File: src/rtl/servo_pwm_multi_if.sv
// Setpoint command channel for servo_pwm_multi: one angle per handshake,
// addressed to a single channel.
interface servo_pwm_multi_if #(
  parameter int N_CH    = 4,
  parameter int ANGLE_W = 8
);
  localparam int CH_W = (N_CH > 1) ? $clog2(N_CH) : 1;

  logic               cmd_valid;
  logic               cmd_ready;
  logic [CH_W-1:0]    cmd_ch;
  logic [ANGLE_W-1:0] cmd_angle;

  modport master (output cmd_valid, cmd_ch, cmd_angle, input cmd_ready);
  modport slave  (input cmd_valid, cmd_ch, cmd_angle, output cmd_ready);
endinterface

File: src/rtl/servo_pwm_multi.sv
// N-channel servo PWM: rate-limited slewing toward per-channel setpoints once
// per frame, with per-channel latched over-current shutdown.
module servo_pwm_multi #(
  parameter int N_CH       = 4,
  parameter int ANGLE_W    = 8,
  parameter int ANGLE_MAX  = 180,
  parameter int CENTER     = 90,
  parameter int PERIOD_CYC = 2000000,
  parameter int MIN_PULSE  = 100000,
  parameter int STEP_CYC   = 555,
  parameter int SLEW_STEP  = 5,
  parameter int CUR_W      = 12,
  parameter int CUR_LIMIT  = 3000,
  parameter int FAULT_CNT  = 3
) (
  input  logic                            clk,
  input  logic                            rst_n,
  servo_pwm_multi_if.slave                cmd,
  input  logic [N_CH-1:0][CUR_W-1:0]      meas_current,
  input  logic [N_CH-1:0]                 fault_clr,
  output logic [N_CH-1:0]                 pwm_out,
  output logic [N_CH-1:0][ANGLE_W-1:0]    pos_out,
  output logic [N_CH-1:0]                 moving,
  output logic [N_CH-1:0]                 fault,
  output logic                            frame_start
);
  localparam int CNT_W = $clog2(PERIOD_CYC + 1);
  localparam int CH_W  = (N_CH > 1) ? $clog2(N_CH) : 1;
  localparam int OC_W  = $clog2(FAULT_CNT + 1);

  localparam logic [CNT_W-1:0]   LAST      = CNT_W'(PERIOD_CYC - 1);
  localparam logic [CNT_W-1:0]   PULSE_RST = CNT_W'(MIN_PULSE + CENTER * STEP_CYC);
  localparam logic [ANGLE_W-1:0] CENTER_A  = ANGLE_W'(CENTER);
  localparam logic [ANGLE_W-1:0] AMAX_A    = ANGLE_W'(ANGLE_MAX);
  localparam logic [ANGLE_W-1:0] SLEW_A    = ANGLE_W'(SLEW_STEP);
  localparam logic [CUR_W-1:0]   LIMIT_C   = CUR_W'(CUR_LIMIT);
  localparam logic [OC_W-1:0]    OC_MAX    = OC_W'(FAULT_CNT);

  // The widest pulse must leave some low time in every frame.
  if (MIN_PULSE + ANGLE_MAX * STEP_CYC >= PERIOD_CYC) begin : g_fullscale_chk
    $error("servo_pwm_multi: full-scale pulse does not fit in PERIOD_CYC");
  end

  typedef enum logic [1:0] {ST_IDLE, ST_MOVING, ST_FAULT} state_t;

  logic [CNT_W-1:0]   cnt;
  logic               boundary;
  logic               hs;
  logic [ANGLE_W-1:0] angle_clamp;

  assign boundary    = (cnt == LAST);
  assign hs          = cmd.cmd_valid && cmd.cmd_ready;
  assign angle_clamp = (cmd.cmd_angle > AMAX_A) ? AMAX_A : cmd.cmd_angle;

  always_ff @(posedge clk) begin
    if (!rst_n) begin
      cnt           <= '0;
      frame_start   <= 1'b0;
      cmd.cmd_ready <= 1'b0;
    end else begin
      cnt           <= boundary ? '0 : cnt + 1'b1;
      frame_start   <= boundary;
      cmd.cmd_ready <= 1'b1;
    end
  end

  for (genvar i = 0; i < N_CH; i++) begin : g_ch
    state_t             st;
    logic [ANGLE_W-1:0] pos, tgt, tgt_nxt, pos_nxt, pos_upd;
    logic [CNT_W-1:0]   pulse_q, pulse_nxt;
    logic [OC_W-1:0]    oc_cnt, oc_nxt;
    logic               set_tgt, latch, fault_q, pwm_q;

    // Out-of-range channel indices simply match no lane.
    assign set_tgt = hs && (cmd.cmd_ch == CH_W'(i));

    always_comb begin
      pos_nxt = pos;
      if (!fault_q) begin
        if (tgt > pos)
          pos_nxt = (tgt - pos > SLEW_A) ? pos + SLEW_A : tgt;
        else if (tgt < pos)
          pos_nxt = (pos - tgt > SLEW_A) ? pos - SLEW_A : tgt;
      end
      pos_upd   = boundary ? pos_nxt : pos;
      pulse_nxt = CNT_W'(MIN_PULSE) + CNT_W'(pos_nxt) * CNT_W'(STEP_CYC);
      oc_nxt    = '0;
      if (meas_current[i] > LIMIT_C)
        oc_nxt = (oc_cnt == OC_MAX) ? oc_cnt : oc_cnt + 1'b1;
      latch   = boundary && (oc_nxt == OC_MAX);
      // A new target lands after this cycle's step, so a boundary-cycle
      // command is first acted on at the following boundary.
      tgt_nxt = set_tgt ? angle_clamp : tgt;
    end

    always_ff @(posedge clk) begin
      if (!rst_n) begin
        st      <= ST_IDLE;
        pos     <= CENTER_A;
        tgt     <= CENTER_A;
        pulse_q <= PULSE_RST;
        oc_cnt  <= '0;
        fault_q <= 1'b0;
        pwm_q   <= 1'b0;
      end else begin
        pwm_q <= (cnt < pulse_q) && !fault_q;
        tgt   <= tgt_nxt;
        if (boundary) begin
          pos     <= pos_nxt;
          pulse_q <= pulse_nxt;
          oc_cnt  <= oc_nxt;
        end
        if (fault_clr[i]) begin
          fault_q <= 1'b0;
          oc_cnt  <= '0;
          st      <= (pos_upd == tgt_nxt) ? ST_IDLE : ST_MOVING;
        end else if (latch) begin
          fault_q <= 1'b1;
          st      <= ST_FAULT;
        end else if (st != ST_FAULT) begin
          st      <= (pos_upd == tgt_nxt) ? ST_IDLE : ST_MOVING;
        end
      end
    end

    assign pos_out[i] = pos;
    assign moving[i]  = (pos != tgt);
    assign fault[i]   = fault_q;
    assign pwm_out[i] = pwm_q;
  end
endmodule

File: src/flat_wrapper.sv
// flat-port wrapper written by rule: the top's interface ports become plain ports
module servo_pwm_multi_flat 
#(
  parameter int N_CH       = 4,
  parameter int ANGLE_W    = 8,
  parameter int ANGLE_MAX  = 180,
  parameter int CENTER     = 90,
  parameter int PERIOD_CYC = 2000000,
  parameter int MIN_PULSE  = 100000,
  parameter int STEP_CYC   = 555,
  parameter int SLEW_STEP  = 5,
  parameter int CUR_W      = 12,
  parameter int CUR_LIMIT  = 3000,
  parameter int FAULT_CNT  = 3
)
  (clk, rst_n, meas_current, fault_clr, pwm_out, pos_out, moving, fault, frame_start, cmd_cmd_valid, cmd_cmd_ch, cmd_cmd_angle, cmd_cmd_ready);
  servo_pwm_multi_if #(.N_CH(N_CH), .ANGLE_W(ANGLE_W)) cmd_i ();
  input  logic clk;
  input  logic rst_n;
  input  logic [N_CH-1:0][CUR_W-1:0] meas_current;
  input  logic [N_CH-1:0] fault_clr;
  output logic [N_CH-1:0] pwm_out;
  output logic [N_CH-1:0][ANGLE_W-1:0] pos_out;
  output logic [N_CH-1:0] moving;
  output logic [N_CH-1:0] fault;
  output logic frame_start;
  input wire logic [$bits(cmd_i.cmd_valid)-1:0] cmd_cmd_valid;
  input wire logic [$bits(cmd_i.cmd_ch)-1:0] cmd_cmd_ch;
  input wire logic [$bits(cmd_i.cmd_angle)-1:0] cmd_cmd_angle;
  output wire logic [$bits(cmd_i.cmd_ready)-1:0] cmd_cmd_ready;
  assign cmd_i.cmd_valid = cmd_cmd_valid;
  assign cmd_i.cmd_ch = cmd_cmd_ch;
  assign cmd_i.cmd_angle = cmd_cmd_angle;
  assign cmd_cmd_ready = cmd_i.cmd_ready;
  servo_pwm_multi #(.N_CH(N_CH), .ANGLE_W(ANGLE_W), .ANGLE_MAX(ANGLE_MAX), .CENTER(CENTER), .PERIOD_CYC(PERIOD_CYC), .MIN_PULSE(MIN_PULSE), .STEP_CYC(STEP_CYC), .SLEW_STEP(SLEW_STEP), .CUR_W(CUR_W), .CUR_LIMIT(CUR_LIMIT), .FAULT_CNT(FAULT_CNT)) u_core (.clk(clk), .rst_n(rst_n), .cmd(cmd_i), .meas_current(meas_current), .fault_clr(fault_clr), .pwm_out(pwm_out), .pos_out(pos_out), .moving(moving), .fault(fault), .frame_start(frame_start));
endmodule
File: config.mk
export PLATFORM = ihp-sg13g2
export DESIGN_NAME = servo_pwm_multi_flat
export DESIGN_NICKNAME = d
export VERILOG_FILES = /design/src/rtl/servo_pwm_multi_if.sv /design/src/rtl/servo_pwm_multi.sv /design/src/flat_wrapper.sv
export SDC_FILE = /design/constraint.sdc
export NUM_CORES = 1
export LEC_CHECK = 0
export BUFFER_PORTS_ARGS = -buffer_cell sg13g2_buf_2
export CELL_PAD_IN_SITES_DETAIL_PLACEMENT = 1
export CELL_PAD_IN_SITES_GLOBAL_PLACEMENT = 2
export CORE_AREA = 24 24 398 308
export CTS_CLUSTER_DIAMETER = 50
export DETAILED_ROUTE_END_ITERATION = 10
export DIE_AREA = 0 0 422 332
export HOLD_SLACK_MARGIN = 0.12
export PLACE_DENSITY = 0.86
export SKIP_CTS_REPAIR_TIMING = 1
export SYNTH_ARGS = -nofsm -noshare
export SYNTH_HDL_FRONTEND = slang
export SYNTH_SLANG_ARGS = --single-unit
export TNS_END_PERCENT = 10
File: constraint.sdc
create_clock -name clk -period 4.8 [get_ports clk]
set_clock_uncertainty 0.2 [all_clocks]
set_input_delay 0.48 -clock clk [delete_from_list [all_inputs] [get_ports clk]]
set_output_delay 0.48 -clock clk [all_outputs]
set_load 0.01 [all_outputs]
* After elaboration in Yosys (flattened, before gate mapping)
Cells that the tools add are included.
** Word-level totals
- Register bits :: 187
- Bits of input ports :: 65
- Logic and storage cells :: 151
** Cells by class
- $add $sub $neg :: 25
- $mul :: 4
- Magnitude comparators :: 25
- Eq/ne operators :: 16
- Multiplexer cells :: 30
- Bitwise operators :: 1
- Reduce and logical (&&, ||, !) cells :: 23
** Operators with widths (count)
- $mux 8 :: 21
- $lt 21x21->1 :: 4
- $add 17x18->19 const A :: 4
- $mul 8x10->18 const B :: 4
- $gt 8x3->1 const B :: 8
- $sub 8x8->8 :: 8
- $gt 12x12->1 const B :: 4
- $add 8x3->8 const B :: 4
- $gt 8x8->1 :: 4
- $lt 8x8->1 :: 4
- $ne 8x8->1 :: 4
- $sub 8x3->8 const B :: 4
- $add 21x1->21 const B :: 1
- $eq 21x21->1 const B :: 1
- $eq 2x2->1 const B :: 10
- $mux 2 :: 8
- $logic_and 1x1->1 :: 13
- $reduce_or 2->1 :: 5
- $add 2x1->2 const B :: 4
- $gt 8x8->1 const B :: 1
- $logic_not 1->1 :: 4
- $eq 2x1->1 const B :: 1
- $logic_not 2->1 :: 1
- $mux 1 :: 1
- $not 1->1 :: 1

* Logic depth before layout (Yosys ltp)
Gate-level depths: netlist (run 1).
- Depth in word-level cells :: 8
- Gate-level depth with buffers :: 30
- Depth with buffers taken out :: 19

* Worst setup path before layout (run 1)
OpenSTA, ideal clock, no wires.
- Path type :: register -> register
- Start :: register u_core.g_ch[1].pos[1]
- End :: register u_core.g_ch[1].pulse_q[14]
- Setup time :: 0.122 ns
- Data arrival time :: 3.296 ns
- Required time :: 4.478 ns
- Path slack :: 1.182 ns
- Stages on the path, launching flop included :: 27
- Clock period less this slack :: 3.618 ns
- Cells stage by stage :: dfrbpq_1 -> buf_4 -> buf_4 -> xnor2_1 -> mux2_1 -> a221oi_1 -> and2_1 -> nand4_1 -> a221oi_1 -> buf_4 -> mux2_1 -> a221oi_1 -> buf_2 -> and2_1 -> buf_4 -> buf_16 -> nand2_1 -> mux2_1 -> mux4_1 -> xnor2_1 -> xor2_1 -> nor2b_2 -> nand4_1 -> and2_1 -> buf_4 -> or4_1 -> nand4_1
** On the way
- Word-level cells in the longest chain between the ends :: 8
** Ends and longest elaborated chain
- start, declared :: line servo_pwm_multi.sv:69 : logic [ANGLE_W-1:0] pos, tgt, tgt_nxt, pos_nxt, pos_upd;
- start signal, assigned :: line servo_pwm_multi.sv:109 : pos <= pos_nxt;
- $sub 8x8->8 :: line servo_pwm_multi.sv:83 : pos_nxt = (pos - tgt > SLEW_A) ? pos - SLEW_A : tgt;
- $gt 8x3->1 :: line servo_pwm_multi.sv:83
- $mux 8 :: line servo_pwm_multi.sv:83
- $mux 8 :: line servo_pwm_multi.sv:82 : else if (tgt < pos)
- $mux 8 :: line servo_pwm_multi.sv:80 : if (tgt > pos)
- $mux 8 (*) :: line servo_pwm_multi.sv:79 : if (!fault_q) begin
- $mul 8x10->18 (*) :: line servo_pwm_multi.sv:86 : pulse_nxt = CNT_W'(MIN_PULSE) + CNT_W'(pos_nxt) * CNT_W'(STEP_CYC);
- $add 17x18->19 (*) :: line servo_pwm_multi.sv:86
- end signal, assigned :: line servo_pwm_multi.sv:110 : pulse_q <= pulse_nxt;
- end, declared :: line servo_pwm_multi.sv:70 : logic [CNT_W-1:0] pulse_q, pulse_nxt;
Mark *: on every way between the ends. The rest lies on a longest branch, timed or not.
A chain may end at the register's enable or synchronous reset.

* Worst setup path in the final report (run 1)
- Start :: register u_core.g_ch[2].tgt[1]
- End :: register u_core.g_ch[2].pulse_q[16]
** On the way
- Word-level cells in the longest chain between the ends :: 8
** Ends and longest elaborated chain
- start, declared :: line servo_pwm_multi.sv:69
- start signal, assigned :: line servo_pwm_multi.sv:107 : tgt <= tgt_nxt;
- $sub 8x8->8 :: line servo_pwm_multi.sv:83
- $gt 8x3->1 :: line servo_pwm_multi.sv:83
- $mux 8 :: line servo_pwm_multi.sv:83
- $mux 8 :: line servo_pwm_multi.sv:82
- $mux 8 (*) :: line servo_pwm_multi.sv:80
- $mux 8 (*) :: line servo_pwm_multi.sv:79
- $mul 8x10->18 (*) :: line servo_pwm_multi.sv:86
- $add 17x18->19 (*) :: line servo_pwm_multi.sv:86
- end signal, assigned :: line servo_pwm_multi.sv:110
- end, declared :: line servo_pwm_multi.sv:70
Marks and branches as above.

==> summary.md, run 1 <==
| Metric | Value |
|---|---|
| FILL cells | 8015 |
| Synth Register Bits | 171 |
| Core area | 105000 µm² |
| Cell family with most CP delay | simple AND/OR/NAND/NOR gates |
| Max Fclk | 220 MHz |
| Die X | 422 µm |
| Worst Slack Setup Final | 0.261 ns |
| Most frequent cells in the layout | nand2_1, buf_1, nor2_1 |
| Area occupied by multi-input gates | 27600 µm² |
| Hold path endpoint | u_core.g_ch[0].oc_cnt[1] |
| Number of buffers created by CTS | 49 |
| H-tree levels | 5 |
| Worst Setup End Kind | flip-flop |
| Setup-failing EPs final | 0 |
| Yosys top cell area share | 20.1% |
| R2R cell count | 21 |
| Unrepaired setup endpoints after global routing | yes |
| Seq/Total Area, Yosys | 20.1% |
| DR DRC count | 0 |
| Gate power share | 38.0% |
| Global-route wire length before repair | 177000 µm |
| Num rows | 74 |
| Net Sw Power | 0.00212 W |
| Crit path top cell by count | a221oi_1 |
| Initial antenna violation count | 0 |
| Synth Instances | 3501 |
| Crit-path max cell delay | 0.39 ns |
| Power per Cell Area | 146 nW/µm² |
| Req. time, crit path | 4.75 ns |
| Area leader, netlist | dfrbpq_1 |
| Seq. cell area | 8380 µm² |
| Worst r2r dst | u_core.g_ch[2].pulse_q[16] |
| Slew Limit Headroom | 68.0% |
| Yosys warnings | 1 |
| Commonest non-fill, non-tap cell in the layout | nand2_1 |
| Worst Hold Depth | 2 |
| HP Class | reg -> reg |
| All-Layer GR Usage | 10.3% |
| Die area | 140000 µm² |
| Failing checks | fanout limit |
| CTS tree | done |
| Sequential share of power | 29.2% |
| Ports | 111 |
| Clock sink count | 171 |
| Vias in the first global route | 25700 |
| Die H | 332 µm |
| Starting Density | 39.9% |
| Clk network pwr share | 32.8% |
| Max-fanout violation count | 1 |
| Hold Startpoint | u_core.g_ch[0].oc_cnt[1] |
| Share of cells above drive strength 1 | 6.67% |
| Placer Congestion | 0.528 |
| HPWL Detailed | 91800 µm |
| Metal3 wire length | 58200 µm |
| Cell area after placement | 41500 µm² |
| LEAKAGE | 3600 nW |
| NumNets Final | 3806 |
| Max cap viols | 0 |
| Via count | 24600 |
| Reg2Reg Setup Slack | 0.26 ns |
| Clock Latency Late Sink | 0.30 ns |
| Final Cell Area | 44100 µm² |
| Slowest CP cell | nand4_1 |
| CP Class | reg -> reg |
| Syn_area_per_cell | 11.9 µm² |
| Yosys cell types | 43 |
| Metal2 WL | 54100 µm |
| Layout area overhead | 5.72% |
| Status | finished, violations left |
| Critical path data arrival time | 4.49 ns |
| CP Max Fanout | 8 |
| Vias/cell | 6.56 |
| DR WL/cell | 30.6 µm |
| Final wirelength | 115000 µm |
| DRT iter0 DRCs | 1235 |
| Worst-margin pin slew | 0.803 ns |
| Max-slew violations | 0 |
| Synth Flop Type | dfrbpq_1 |
| Root Buffer | buf_16 |
| Worst path bufs/invs | 3 |
| Pint | 0.00429 W |
| Min Clock Period, post-route | 4.54 ns |
| Clock Tree Buf Depth | 3 |
| ANT cells | 0 |
| Crit start category | flip-flop |
| Final ANT Viol Nets | 0 |
| Hold Vio Cnt, Final | 0 |
| Top cells by area, synth | dfrbpq_1, o21ai_1, nand2_1 |
| Worst-path clk slew | 0.02 ns |
| Largest net degree at the start of global routing | 17 |
| Period utilisation layout | 94.6% |
| Synth Cell Area | 41700 µm² |
| Reg2reg start | u_core.g_ch[2].tgt[1] |
| Total grt overflow | 0 |
| Wire length on Metal4 | 2370 µm |
| Worst VDD drop | 5760 µV |
| TAP cells | 0 |
| CP cell instances | nor2b_2, a221oi_1, buf_1, o21ai_1, a21o_1, nand4_1, buf_1, and2_1, a221oi_1, and3_2, buf_1, o21ai_1, nand4_1, nand4_1, xnor2_1, xor2_1, nor2_1, and2_1, a221oi_1, mux2_1, a221oi_1 |
| Sw Ratio | 33.1% |
| Place WS | 0.183 ns |
| Crit. path cell count | 21 |
| # port buffers | 110 |
| Drt pass-1 iters | 5 |
## cell families after synthesis
| family | count (synthesis) | share of synthesized area, % |
|---|---|---|
| other | 1 | 0.0174 |
| AND/OR/NAND/NOR | 1596 | 33.9 |
| multiplexers | 84 | 3.76 |
| AO/OA/AOI/OAI | 837 | 20.9 |
| flip-flops | 171 | 20.1 |
| XOR/XNOR | 218 | 7.59 |
| buffers and inverters | 594 | 13.7 |
## power by group through the flow
stage          clock [W]  sequential (W)  combinational, W
4_1_cts          0.00211         0.00188           0.00237
3_5_place_dp           0         0.00189           0.00235
5_1_grt          0.00218         0.00188           0.00266
6_report         0.00210         0.00188           0.00244
3_3_place_gp           0         0.00189           0.00232
2_1_floorplan          0         0.00188           0.00195
## layer usage
layer	GRT usage, %	vias up	part of all wire (%)
Metal5	0	-	0.040
Metal4	0.0119	9	2.1
Metal3	19.2	430	51
Metal2	22.1	11700	47
Metal1	-	12400	-
## final cells by class
type                    count  area share (%)
clock buffers              49            5.04
repair buffers            491            8.80
tie cells                 171            2.82
clock inverters            11           0.136
flip-flops and latches    171            19.0
inverters                 122            1.51
multi-input cells        2735            62.7
## metrics by stage
stage          hold slack [ns]  power [W]  utilization, %  std cells  TNS, ns
2_1_floorplan           0.0464    0.00383               -       3671        0
3_3_place_gp            0.0825    0.00420            39.7       3660        0
3_5_place_dp            0.0830    0.00424            39.7       3660        0
4_1_cts                 0.0890    0.00636            41.8       3720        0
5_1_grt                  0.123    0.00672            42.1       3750  -0.0743
6_report                0.0985    0.00641            42.1       3750        0
## state kept, by name, summed over array words and instances, names as in the netlist
register and cells:
u_core.g_ch.pos 32, u_core.frame_start 1, u_core.g_ch.fault_q 4, u_core.g_ch.tgt 32, u_core.cnt 21, u_core.cmd.cmd_ready 1, u_core.g_ch.pulse_q 68, u_core.g_ch.oc_cnt 8
u_core.g_ch.pwm_q 4
## synth_stat cells (89+ instances only)
cell type,count
dfrbpq_1,171
buf_2,140
a22oi_1,105
nor3_1,131
nor2_1,347
buf_1,205
nand2_1,373
nand2b_1,107
a221oi_1,103
inv_1,122
a21o_1,89
o21ai_1,317
a21oi_1,213
xnor2_1,174
nand3_1,191
## worst min-delay path, cell delays in order (launching register included)
cell	delay [ns]
dfrbpq_1	0.18
a21oi_1	0.05
nor3_1	0.04
## worst max path at each step
| stage | from | to | slack (ns) |
|---|---|---|---|
| 6_report | u_core.g_ch[2].tgt[1] | u_core.g_ch[2].pulse_q[16] | 0.26 |
| 5_1_grt | u_core.g_ch[0].tgt[2] | u_core.g_ch[0].pulse_q[15] | -0.02 |
| 4_1_cts | u_core.g_ch[3].pos[1] | u_core.g_ch[3].pulse_q[10] | 0.14 |
| 3_5_place_dp | u_core.g_ch[3].pos[1] | u_core.g_ch[3].pulse_q[10] | 0.18 |
| 3_3_place_gp | u_core.g_ch[3].pos[1] | u_core.g_ch[3].pulse_q[15] | 0.33 |
| 2_1_floorplan | u_core.g_ch[1].pos[1] | u_core.g_ch[1].pulse_q[14] | 1.18 |
Note: power is estimated with default switching activity, not from simulation.
==> run 2, diff against run 1 <==
--- a/config.mk
+++ b/config.mk
@@ -5,13 +5,13 @@
 export SDC_FILE = /design/constraint.sdc
 export NUM_CORES = 1
 export LEC_CHECK = 0
-export BUFFER_PORTS_ARGS = -buffer_cell sg13g2_buf_2
 export CELL_PAD_IN_SITES_DETAIL_PLACEMENT = 1
 export CELL_PAD_IN_SITES_GLOBAL_PLACEMENT = 2
-export CORE_AREA = 24 24 398 308
+export CORE_AREA = 24 24 394 305
 export CTS_CLUSTER_DIAMETER = 50
 export DETAILED_ROUTE_END_ITERATION = 10
-export DIE_AREA = 0 0 422 332
+export DIE_AREA = 0 0 418 329
+export DONT_BUFFER_PORTS = 1
 export HOLD_SLACK_MARGIN = 0.12
 export PLACE_DENSITY = 0.86
 export SKIP_CTS_REPAIR_TIMING = 1
==> summary.md, run 2 (same netlist as run 1, synthesis figures left out) <==
| Metric | Value |
|---|---|
| Status | finished, violations left (unchanged) |
| Failing checks | fanout limit (unchanged) |
| Slowest CP cell | xnor2_1 (was nand4_1) |
| Pint | 0.00425 W (was 0.00429 W) |
| Total grt overflow | 0 (unchanged) |
| Final Cell Area | 42800 µm² (was 44100 µm²) |
| Clock Latency Late Sink | 0.31 ns (was 0.30 ns) |
| Hold Startpoint | rst_n (was u_core.g_ch[0].oc_cnt[1]) |
| TAP cells | 0 (unchanged) |
| Worst-margin pin slew | 0.690 ns (was 0.803 ns) |
| Min Clock Period, post-route | 4.52 ns (was 4.54 ns) |
| LEAKAGE | 3530 nW (was 3600 nW) |
| Die area | 138000 µm² (was 140000 µm²) |
| Die H | 329 µm (was 332 µm) |
| Sw Ratio | 32.9% (was 33.1%) |
| Drt pass-1 iters | 5 (unchanged) |
| FILL cells | 7737 (was 8015) |
| Final ANT Viol Nets | 0 (unchanged) |
| Layout area overhead | 2.79% (was 5.72%) |
| Max reg flops | 68 (unchanged) |
| Clk network pwr share | 33.1% (was 32.8%) |
| Power per Cell Area | 148 nW/µm² (was 146 nW/µm²) |
| Unrepaired setup endpoints after global routing | yes (unchanged) |
| Clock Tree Buf Depth | 3 (unchanged) |
| Crit start category | flip-flop (unchanged) |
| DR WL/cell | 31.4 µm (was 30.6 µm) |
| Initial antenna violation count | 0 (unchanged) |
| Net Sw Power | 0.00209 W (was 0.00212 W) |
| Sequential share of power | 29.6% (was 29.2%) |
| CP cell instances | nor2b_2, nand2b_2, a221oi_1, buf_2, buf_1, a221oi_1, a21o_1, buf_1, a21oi_1, mux2_1, nor4_1, xnor2_1, xnor2_1, a22oi_1, nand4_1, a21oi_1, o21ai_1, a22oi_1, o21ai_1, a221oi_1, nor3_1, nor4_2 (was nor2b_2, a221oi_1, buf_1, o21ai_1, a21o_1, nand4_1, buf_1, and2_1, a221oi_1, and3_2, buf_1, o21ai_1, nand4_1, nand4_1, xnor2_1, xor2_1, nor2_1, and2_1, a221oi_1, mux2_1, a221oi_1) |
| Clock sink count | 171 (unchanged) |
| Period utilisation layout | 94.2% (was 94.6%) |
| Largest net degree at the start of global routing | 76 (was 17) |
| Hold Vio Cnt, Final | 0 (unchanged) |
| Final hold slack | 0.0817 ns (was 0.0985 ns) |
| CP Max Fanout | 7 (was 8) |
| ANT cells | 0 (unchanged) |
| Hold path endpoint | u_core.g_ch[0].tgt[3] (was u_core.g_ch[0].oc_cnt[1]) |
| Final Util | 42.0% (was 42.1%) |
| NumNets Final | 3664 (was 3806) |
| Share of cells above drive strength 1 | 3.63% (was 6.67%) |
| # port buffers | 0 (was 110) |
| Cell area after placement | 40200 µm² (was 41500 µm²) |
| Reg2reg start | u_core.g_ch[0].tgt[2] (was u_core.g_ch[2].tgt[1]) |
| Overall power | 0.00634 W (was 0.00641 W) |
| Most frequent cells in the layout | nand2_1, nor2_1, buf_1 (was nand2_1, buf_1, nor2_1) |
| Number of buffers created by CTS | 49 (unchanged) |
| R2R cell count | 22 (was 21) |
| Worst Setup End Kind | flip-flop (unchanged) |
| Commonest non-fill, non-tap cell in the layout | nand2_1 (unchanged) |
| Max cap viols | 0 (unchanged) |
| H-tree levels | 5 (unchanged) |
| DR DRC count | 0 (unchanged) |
| Setup-failing EPs final | 0 (unchanged) |
| Num rows | 73 (was 74) |
| Placer Congestion | 0.539 (was 0.528) |
| Via count | 24300 (was 24600) |
| Top flop regs | u_core.g_ch.pulse_q: 68 flops, u_core.g_ch.pos: 32 flops, u_core.g_ch.tgt: 32 flops (unchanged) |
| Global-route wire length before repair | 173000 µm (was 177000 µm) |
| Cell family with most CP delay | compound AO/OA/AOI/OAI gates (was simple AND/OR/NAND/NOR gates) |
| Req. time, crit path | 4.76 ns (was 4.75 ns) |
| HPWL Detailed | 89800 µm (was 91800 µm) |
| Starting Density | 40.9% (was 39.9%) |
| HP Class | in -> reg (was reg -> reg) |
| Root Buffer | buf_16 (unchanged) |
| Slew Limit Headroom | 72.5% (was 68.0%) |
| CTS tree | done (unchanged) |
| Top reg by flops | u_core.g_ch.pulse_q (unchanged) |
| Die X | 418 µm (was 422 µm) |
| Critical path data arrival time | 4.48 ns (was 4.49 ns) |
| Worst path bufs/invs | 3 (unchanged) |
| Max Fclk | 221 MHz (was 220 MHz) |
| Vias/cell | 6.73 (was 6.56) |
| Max-slew violations | 0 (unchanged) |
| Worst VDD drop | 4800 µV (was 5760 µV) |
| Final wirelength | 113000 µm (was 115000 µm) |
| Vias in the first global route | 25300 (was 25700) |
| Worst Hold Depth | 1 (was 2) |
| DRT iter0 DRCs | 1326 (was 1235) |
| Worst r2r dst | u_core.g_ch[0].pulse_q[15] (was u_core.g_ch[2].pulse_q[16]) |
| Reg2Reg Setup Slack | 0.28 ns (was 0.26 ns) |
| Max-fanout violation count | 1 (unchanged) |
| Gate power share | 37.4% (was 38.0%) |
| Ports | 111 (unchanged) |
| Crit-path max cell delay | 0.46 ns (was 0.39 ns) |
| CP Class | reg -> reg (unchanged) |
| All-Layer GR Usage | 10.4% (was 10.3%) |
| Worst-path clk slew | 0.02 ns (about the same) |
| Core area | 102000 µm² (was 105000 µm²) |
| Crit path top cell by count | a221oi_1 (unchanged) |
[run 2: changes by cell type in the layout (fill, tap and decap cells not counted), sizes merged]
cell,delta
dlygate4sd3,+7
buf,-149
[run 2: power groups by stage]
stage	registers, W	logic [W]	clock network (W)
after floorplan	0.00188	0.00195	0
after global placement	0.00189	0.00226	0
after detailed placement	0.00189	0.00229	0
after CTS	0.00187	0.00231	0.00211
after global routing	0.00188	0.00260	0.00218
final	0.00187	0.00237	0.00210
[run 2: worst max path at each step]
stage                           from                          to  slack (ns)  cells past startpoint
4_1_cts        u_core.g_ch[0].tgt[2]  u_core.g_ch[0].pulse_q[15]        0.20                     19
2_1_floorplan  u_core.g_ch[1].pos[1]  u_core.g_ch[1].pulse_q[14]        1.18                     26
3_3_place_gp   u_core.g_ch[2].tgt[0]  u_core.g_ch[2].pulse_q[16]        0.40                     20
6_report       u_core.g_ch[0].tgt[2]  u_core.g_ch[0].pulse_q[15]        0.28                     22
3_5_place_dp   u_core.g_ch[0].tgt[2]  u_core.g_ch[0].pulse_q[15]        0.21                     19
5_1_grt        u_core.g_ch[0].tgt[2]  u_core.g_ch[0].pulse_q[15]       -0.08                     22
[run 2: final cells by class]
class | instances | area, µm² | share of cell area [%]
multi-input cells | 2735 | 27600 | 64.4
flip-flops and latches | 171 | 8380 | 19.6
repair buffers | 349 | 2680 | 6.25
clock buffers | 49 | 2220 | 5.19
tie cells | 171 | 1240 | 2.90
inverters | 122 | 664 | 1.55
clock inverters | 11 | 59.9 | 0.140
[run 2: per-stage QoR]
stage / setup slack, ns / instances / TNS (ns)
finish: 0.277 / 3608 / 0
global route: -0.0778 / 3608 / -0.409
CTS: 0.202 / 3584 / 0
detailed placement: 0.213 / 3524 / 0
global placement: 0.400 / 3524 / 0
floorplan: 1.18 / 3671 / 0
[run 2: worst register-to-register path, delay by kind of cell, from the launching register on]
kind | cells | stage delay, ns
flip-flops | 1 | 0.26
multiplexers | 1 | 0.15
XOR/XNOR | 2 | 0.71
AND/OR/NAND/NOR | 6 | 1.06
buffers and inverters | 3 | 0.40
AO/OA/AOI/OAI | 10 | 1.59
[run 2: routing by layer]
layer	up-vias	part of all wire [%]	global-route usage [%]	routed length, µm
Metal1	12200	-	-	-
Metal2	11600	48	22.6	53900
Metal3	465	49	18.9	56000
Metal4	26	2.4	0.226	2730
Metal5	-	0.50	0.161	561
==> run 3, diff against run 2 <==
--- a/config.mk
+++ b/config.mk
@@ -7,10 +7,10 @@
 export LEC_CHECK = 0
 export CELL_PAD_IN_SITES_DETAIL_PLACEMENT = 1
 export CELL_PAD_IN_SITES_GLOBAL_PLACEMENT = 2
-export CORE_AREA = 24 24 394 305
+export CORE_AREA = 20 20 390 301
 export CTS_CLUSTER_DIAMETER = 50
 export DETAILED_ROUTE_END_ITERATION = 10
-export DIE_AREA = 0 0 418 329
+export DIE_AREA = 0 0 410 321
 export DONT_BUFFER_PORTS = 1
 export HOLD_SLACK_MARGIN = 0.12
 export PLACE_DENSITY = 0.86
==> summary.md, run 3 (same netlist as run 1, synthesis figures left out) <==
| Metric | Value |
|---|---|
| Layout area overhead | 3.22% (was 2.79%) |
| Crit. path cell count | 20 (was 22) |
| Core area | 102000 µm² (unchanged) |
| Max-slew violations | 0 (unchanged) |
| CP Max Fanout | 7 (unchanged) |
| Status | finished, violations left (unchanged) |
| Most frequent cells in the layout | nand2_1, nor2_1, buf_1 (unchanged) |
| Worst-margin pin slew | 0.779 ns (was 0.690 ns) |
| Die X | 410 µm (was 418 µm) |
| Setup-failing EPs final | 0 (unchanged) |
| All-Layer GR Usage | 10.7% (was 10.4%) |
| CP cell instances | nand2b_2, a221oi_1, o21ai_1, a221oi_1, or3_1, nand4_1, nor3_2, buf_1, o21ai_1, a221oi_1, xnor2_1, xnor2_1, mux2_1, a22oi_1, xnor2_1, nor4_2, a21oi_2, a21oi_2, o21ai_1, a221oi_1 (was nor2b_2, nand2b_2, a221oi_1, buf_2, buf_1, a221oi_1, a21o_1, buf_1, a21oi_1, mux2_1, nor4_1, xnor2_1, xnor2_1, a22oi_1, nand4_1, a21oi_1, o21ai_1, a22oi_1, o21ai_1, a221oi_1, nor3_1, nor4_2) |
| Top flop regs | u_core.g_ch.pulse_q: 68 flops, u_core.g_ch.pos: 32 flops, u_core.g_ch.tgt: 32 flops (unchanged) |
| Root Buffer | buf_16 (unchanged) |
| Sequential share of power | 29.5% (was 29.6%) |
| DR WL/cell | 31.0 µm (was 31.4 µm) |
| Crit-path max cell delay | 0.37 ns (was 0.46 ns) |
| Die H | 321 µm (was 329 µm) |
| Clock sink count | 171 (unchanged) |
| TAP cells | 0 (unchanged) |
| Hold Startpoint | rst_n (unchanged) |
| Worst r2r dst | u_core.g_ch[3].pulse_q[14] (was u_core.g_ch[0].pulse_q[15]) |
| Cell family with most CP delay | compound AO/OA/AOI/OAI gates (unchanged) |
| Num rows | 73 (unchanged) |
| Max cap viols | 0 (unchanged) |
| Max-fanout violation count | 2 (was 1) |
| Power per Cell Area | 148 nW/µm² (about the same) |
| Final ANT Viol Nets | 0 (unchanged) |
| Reg2Reg Setup Slack | 0.25 ns (was 0.28 ns) |
| Gate power share | 37.4% (about the same) |
| Overall power | 0.00635 W (was 0.00634 W) |
| R2R cell count | 20 (was 22) |
| Commonest non-fill, non-tap cell in the layout | nand2_1 (unchanged) |
| Number of buffers created by CTS | 49 (unchanged) |
| FILL cells | 7806 (was 7737) |
| Hold Vio Cnt, Final | 0 (unchanged) |
| Top reg by flops | u_core.g_ch.pulse_q (unchanged) |
| Clock Latency Late Sink | 0.31 ns (about the same) |
| Drt pass-1 iters | 5 (unchanged) |
| Worst VDD drop | 3140 µV (was 4800 µV) |
| Worst path bufs/invs | 1 (was 3) |
| Via count | 24400 (was 24300) |
| Reg2reg start | u_core.g_ch[3].tgt[1] (was u_core.g_ch[0].tgt[2]) |
| Clk network pwr share | 33.1% (about the same) |
| Total grt overflow | 0 (unchanged) |
| CTS tree | done (unchanged) |
| Share of cells above drive strength 1 | 3.69% (was 3.63%) |
| Largest net degree at the start of global routing | 76 (unchanged) |
| Net Sw Power | 0.00209 W (about the same) |
| Final hold slack | 0.0685 ns (was 0.0817 ns) |
| HP Class | in -> reg (unchanged) |
| Worst Slack Setup Final | 0.252 ns (was 0.277 ns) |
| H-tree levels | 5 (unchanged) |
| Unrepaired setup endpoints after global routing | yes (unchanged) |
| Final wirelength | 112000 µm (was 113000 µm) |
| Max reg flops | 68 (unchanged) |
| Ports | 111 (unchanged) |
| Max Fclk | 220 MHz (was 221 MHz) |
| Min Clock Period, post-route | 4.55 ns (was 4.52 ns) |
| Global-route wire length before repair | 171000 µm (was 173000 µm) |
| Slew Limit Headroom | 68.9% (was 72.5%) |
| Period utilisation layout | 94.8% (was 94.2%) |
| DR DRC count | 0 (unchanged) |
| Die area | 132000 µm² (was 138000 µm²) |
| Crit path top cell by count | a221oi_1 (unchanged) |
| Place WS | 0.280 ns (was 0.213 ns) |
| DRT iter0 DRCs | 1264 (was 1326) |
| LEAKAGE | 3500 nW (was 3530 nW) |
| Slowest CP cell | a221oi_1 (was xnor2_1) |
| HPWL Detailed | 89500 µm (was 89800 µm) |
| NumNets Final | 3684 (was 3664) |
| Crit start category | flip-flop (unchanged) |
| Placer Congestion | 0.499 (was 0.539) |
| Starting Density | 40.9% (unchanged) |
| CP Class | reg -> reg (unchanged) |
| Critical path data arrival time | 4.49 ns (was 4.48 ns) |
| Sw Ratio | 32.9% (about the same) |
| # port buffers | 0 (unchanged) |
| Worst setup path endpoint | u_core.g_ch[3].pulse_q[14] (was u_core.g_ch[0].pulse_q[15]) |
| Req. time, crit path | 4.74 ns (was 4.76 ns) |
| Vias in the first global route | 25300 (about the same) |
| CP Launch Point | u_core.g_ch[3].tgt[1] (was u_core.g_ch[0].tgt[2]) |
| Worst Setup End Kind | flip-flop (unchanged) |
| Vias/cell | 6.72 (was 6.73) |
| ANT cells | 0 (unchanged) |
| Clock Tree Buf Depth | 3 (unchanged) |
| Final Cell Area | 43000 µm² (was 42800 µm²) |
| Worst-path clk slew | 0.02 ns (about the same) |
| Failing checks | fanout limit (unchanged) |
| Cell area after placement | 40400 µm² (was 40200 µm²) |
| Pint | 0.00426 W (was 0.00425 W) |
| Initial antenna violation count | 2 (was 0) |
[run 3: how the worst min path moves through the flow]
stage | endpoint | depth (start not counted)
after floorplan | u_core.g_ch[0].pwm_q | 1
after global placement | u_core.g_ch[3].pulse_q[9] | 2
after detailed placement | u_core.g_ch[3].pulse_q[9] | 2
after CTS | u_core.cmd.cmd_ready | 0
after global routing | u_core.g_ch[3].pulse_q[17] | 1
final | u_core.g_ch[3].pulse_q[17] | 1
[run 3: metal layers]
| metal | vias to the layer above | routed length [µm] | track usage [%] |
|---|---|---|---|
| Metal5 | - | 77 | 0 |
| Metal4 | 9 | 3740 | 0.395 |
| Metal3 | 541 | 56600 | 20.1 |
| Metal2 | 11600 | 52000 | 22.5 |
| Metal1 | 12200 | - | - |
[run 3: worst reg2reg max path, delay by kind of cell, from the launching register on]
kind,cells,stage delay [ns]
compound gates,10,1.96
simple gates,5,0.90
xor+xnor,3,0.71
flops,1,0.24
mux,1,0.21
buf+inv,1,0.18
[run 3: per-stage QoR]
| stage | util [%] | instances | TNS (ns) |
|---|---|---|---|
| after detailed placement | 39.6 | 3536 | 0 |
| after global placement | 39.6 | 3536 | 0 |
| final | 42.2 | 3628 | 0 |
| after floorplan | - | 3671 | 0 |
| after CTS | 41.8 | 3596 | 0 |
| after global routing | 42.2 | 3628 | -0.168 |
[run 3: area by class of cell]
cell class              instances  area [µm²]  share of cell area, %
multi-input cells            2735       27600                   64.1
clock buffers                  49        2220                   5.17
tie cells                     171        1240                   2.88
repair buffers                369        2860                   6.66
flip-flops and latches        171        8380                   19.5
clock inverters                11        59.9                  0.139
inverters                     122         664                   1.54
[run 3: power groups by stage]
stage	clock (W)	sequential, W	combinational, W
final	0.00210	0.00188	0.00237
after global placement	0	0.00189	0.00228
after global routing	0.00219	0.00188	0.00261
after CTS	0.00212	0.00188	0.00232
after floorplan	0	0.00188	0.00195
after detailed placement	0	0.00189	0.00230
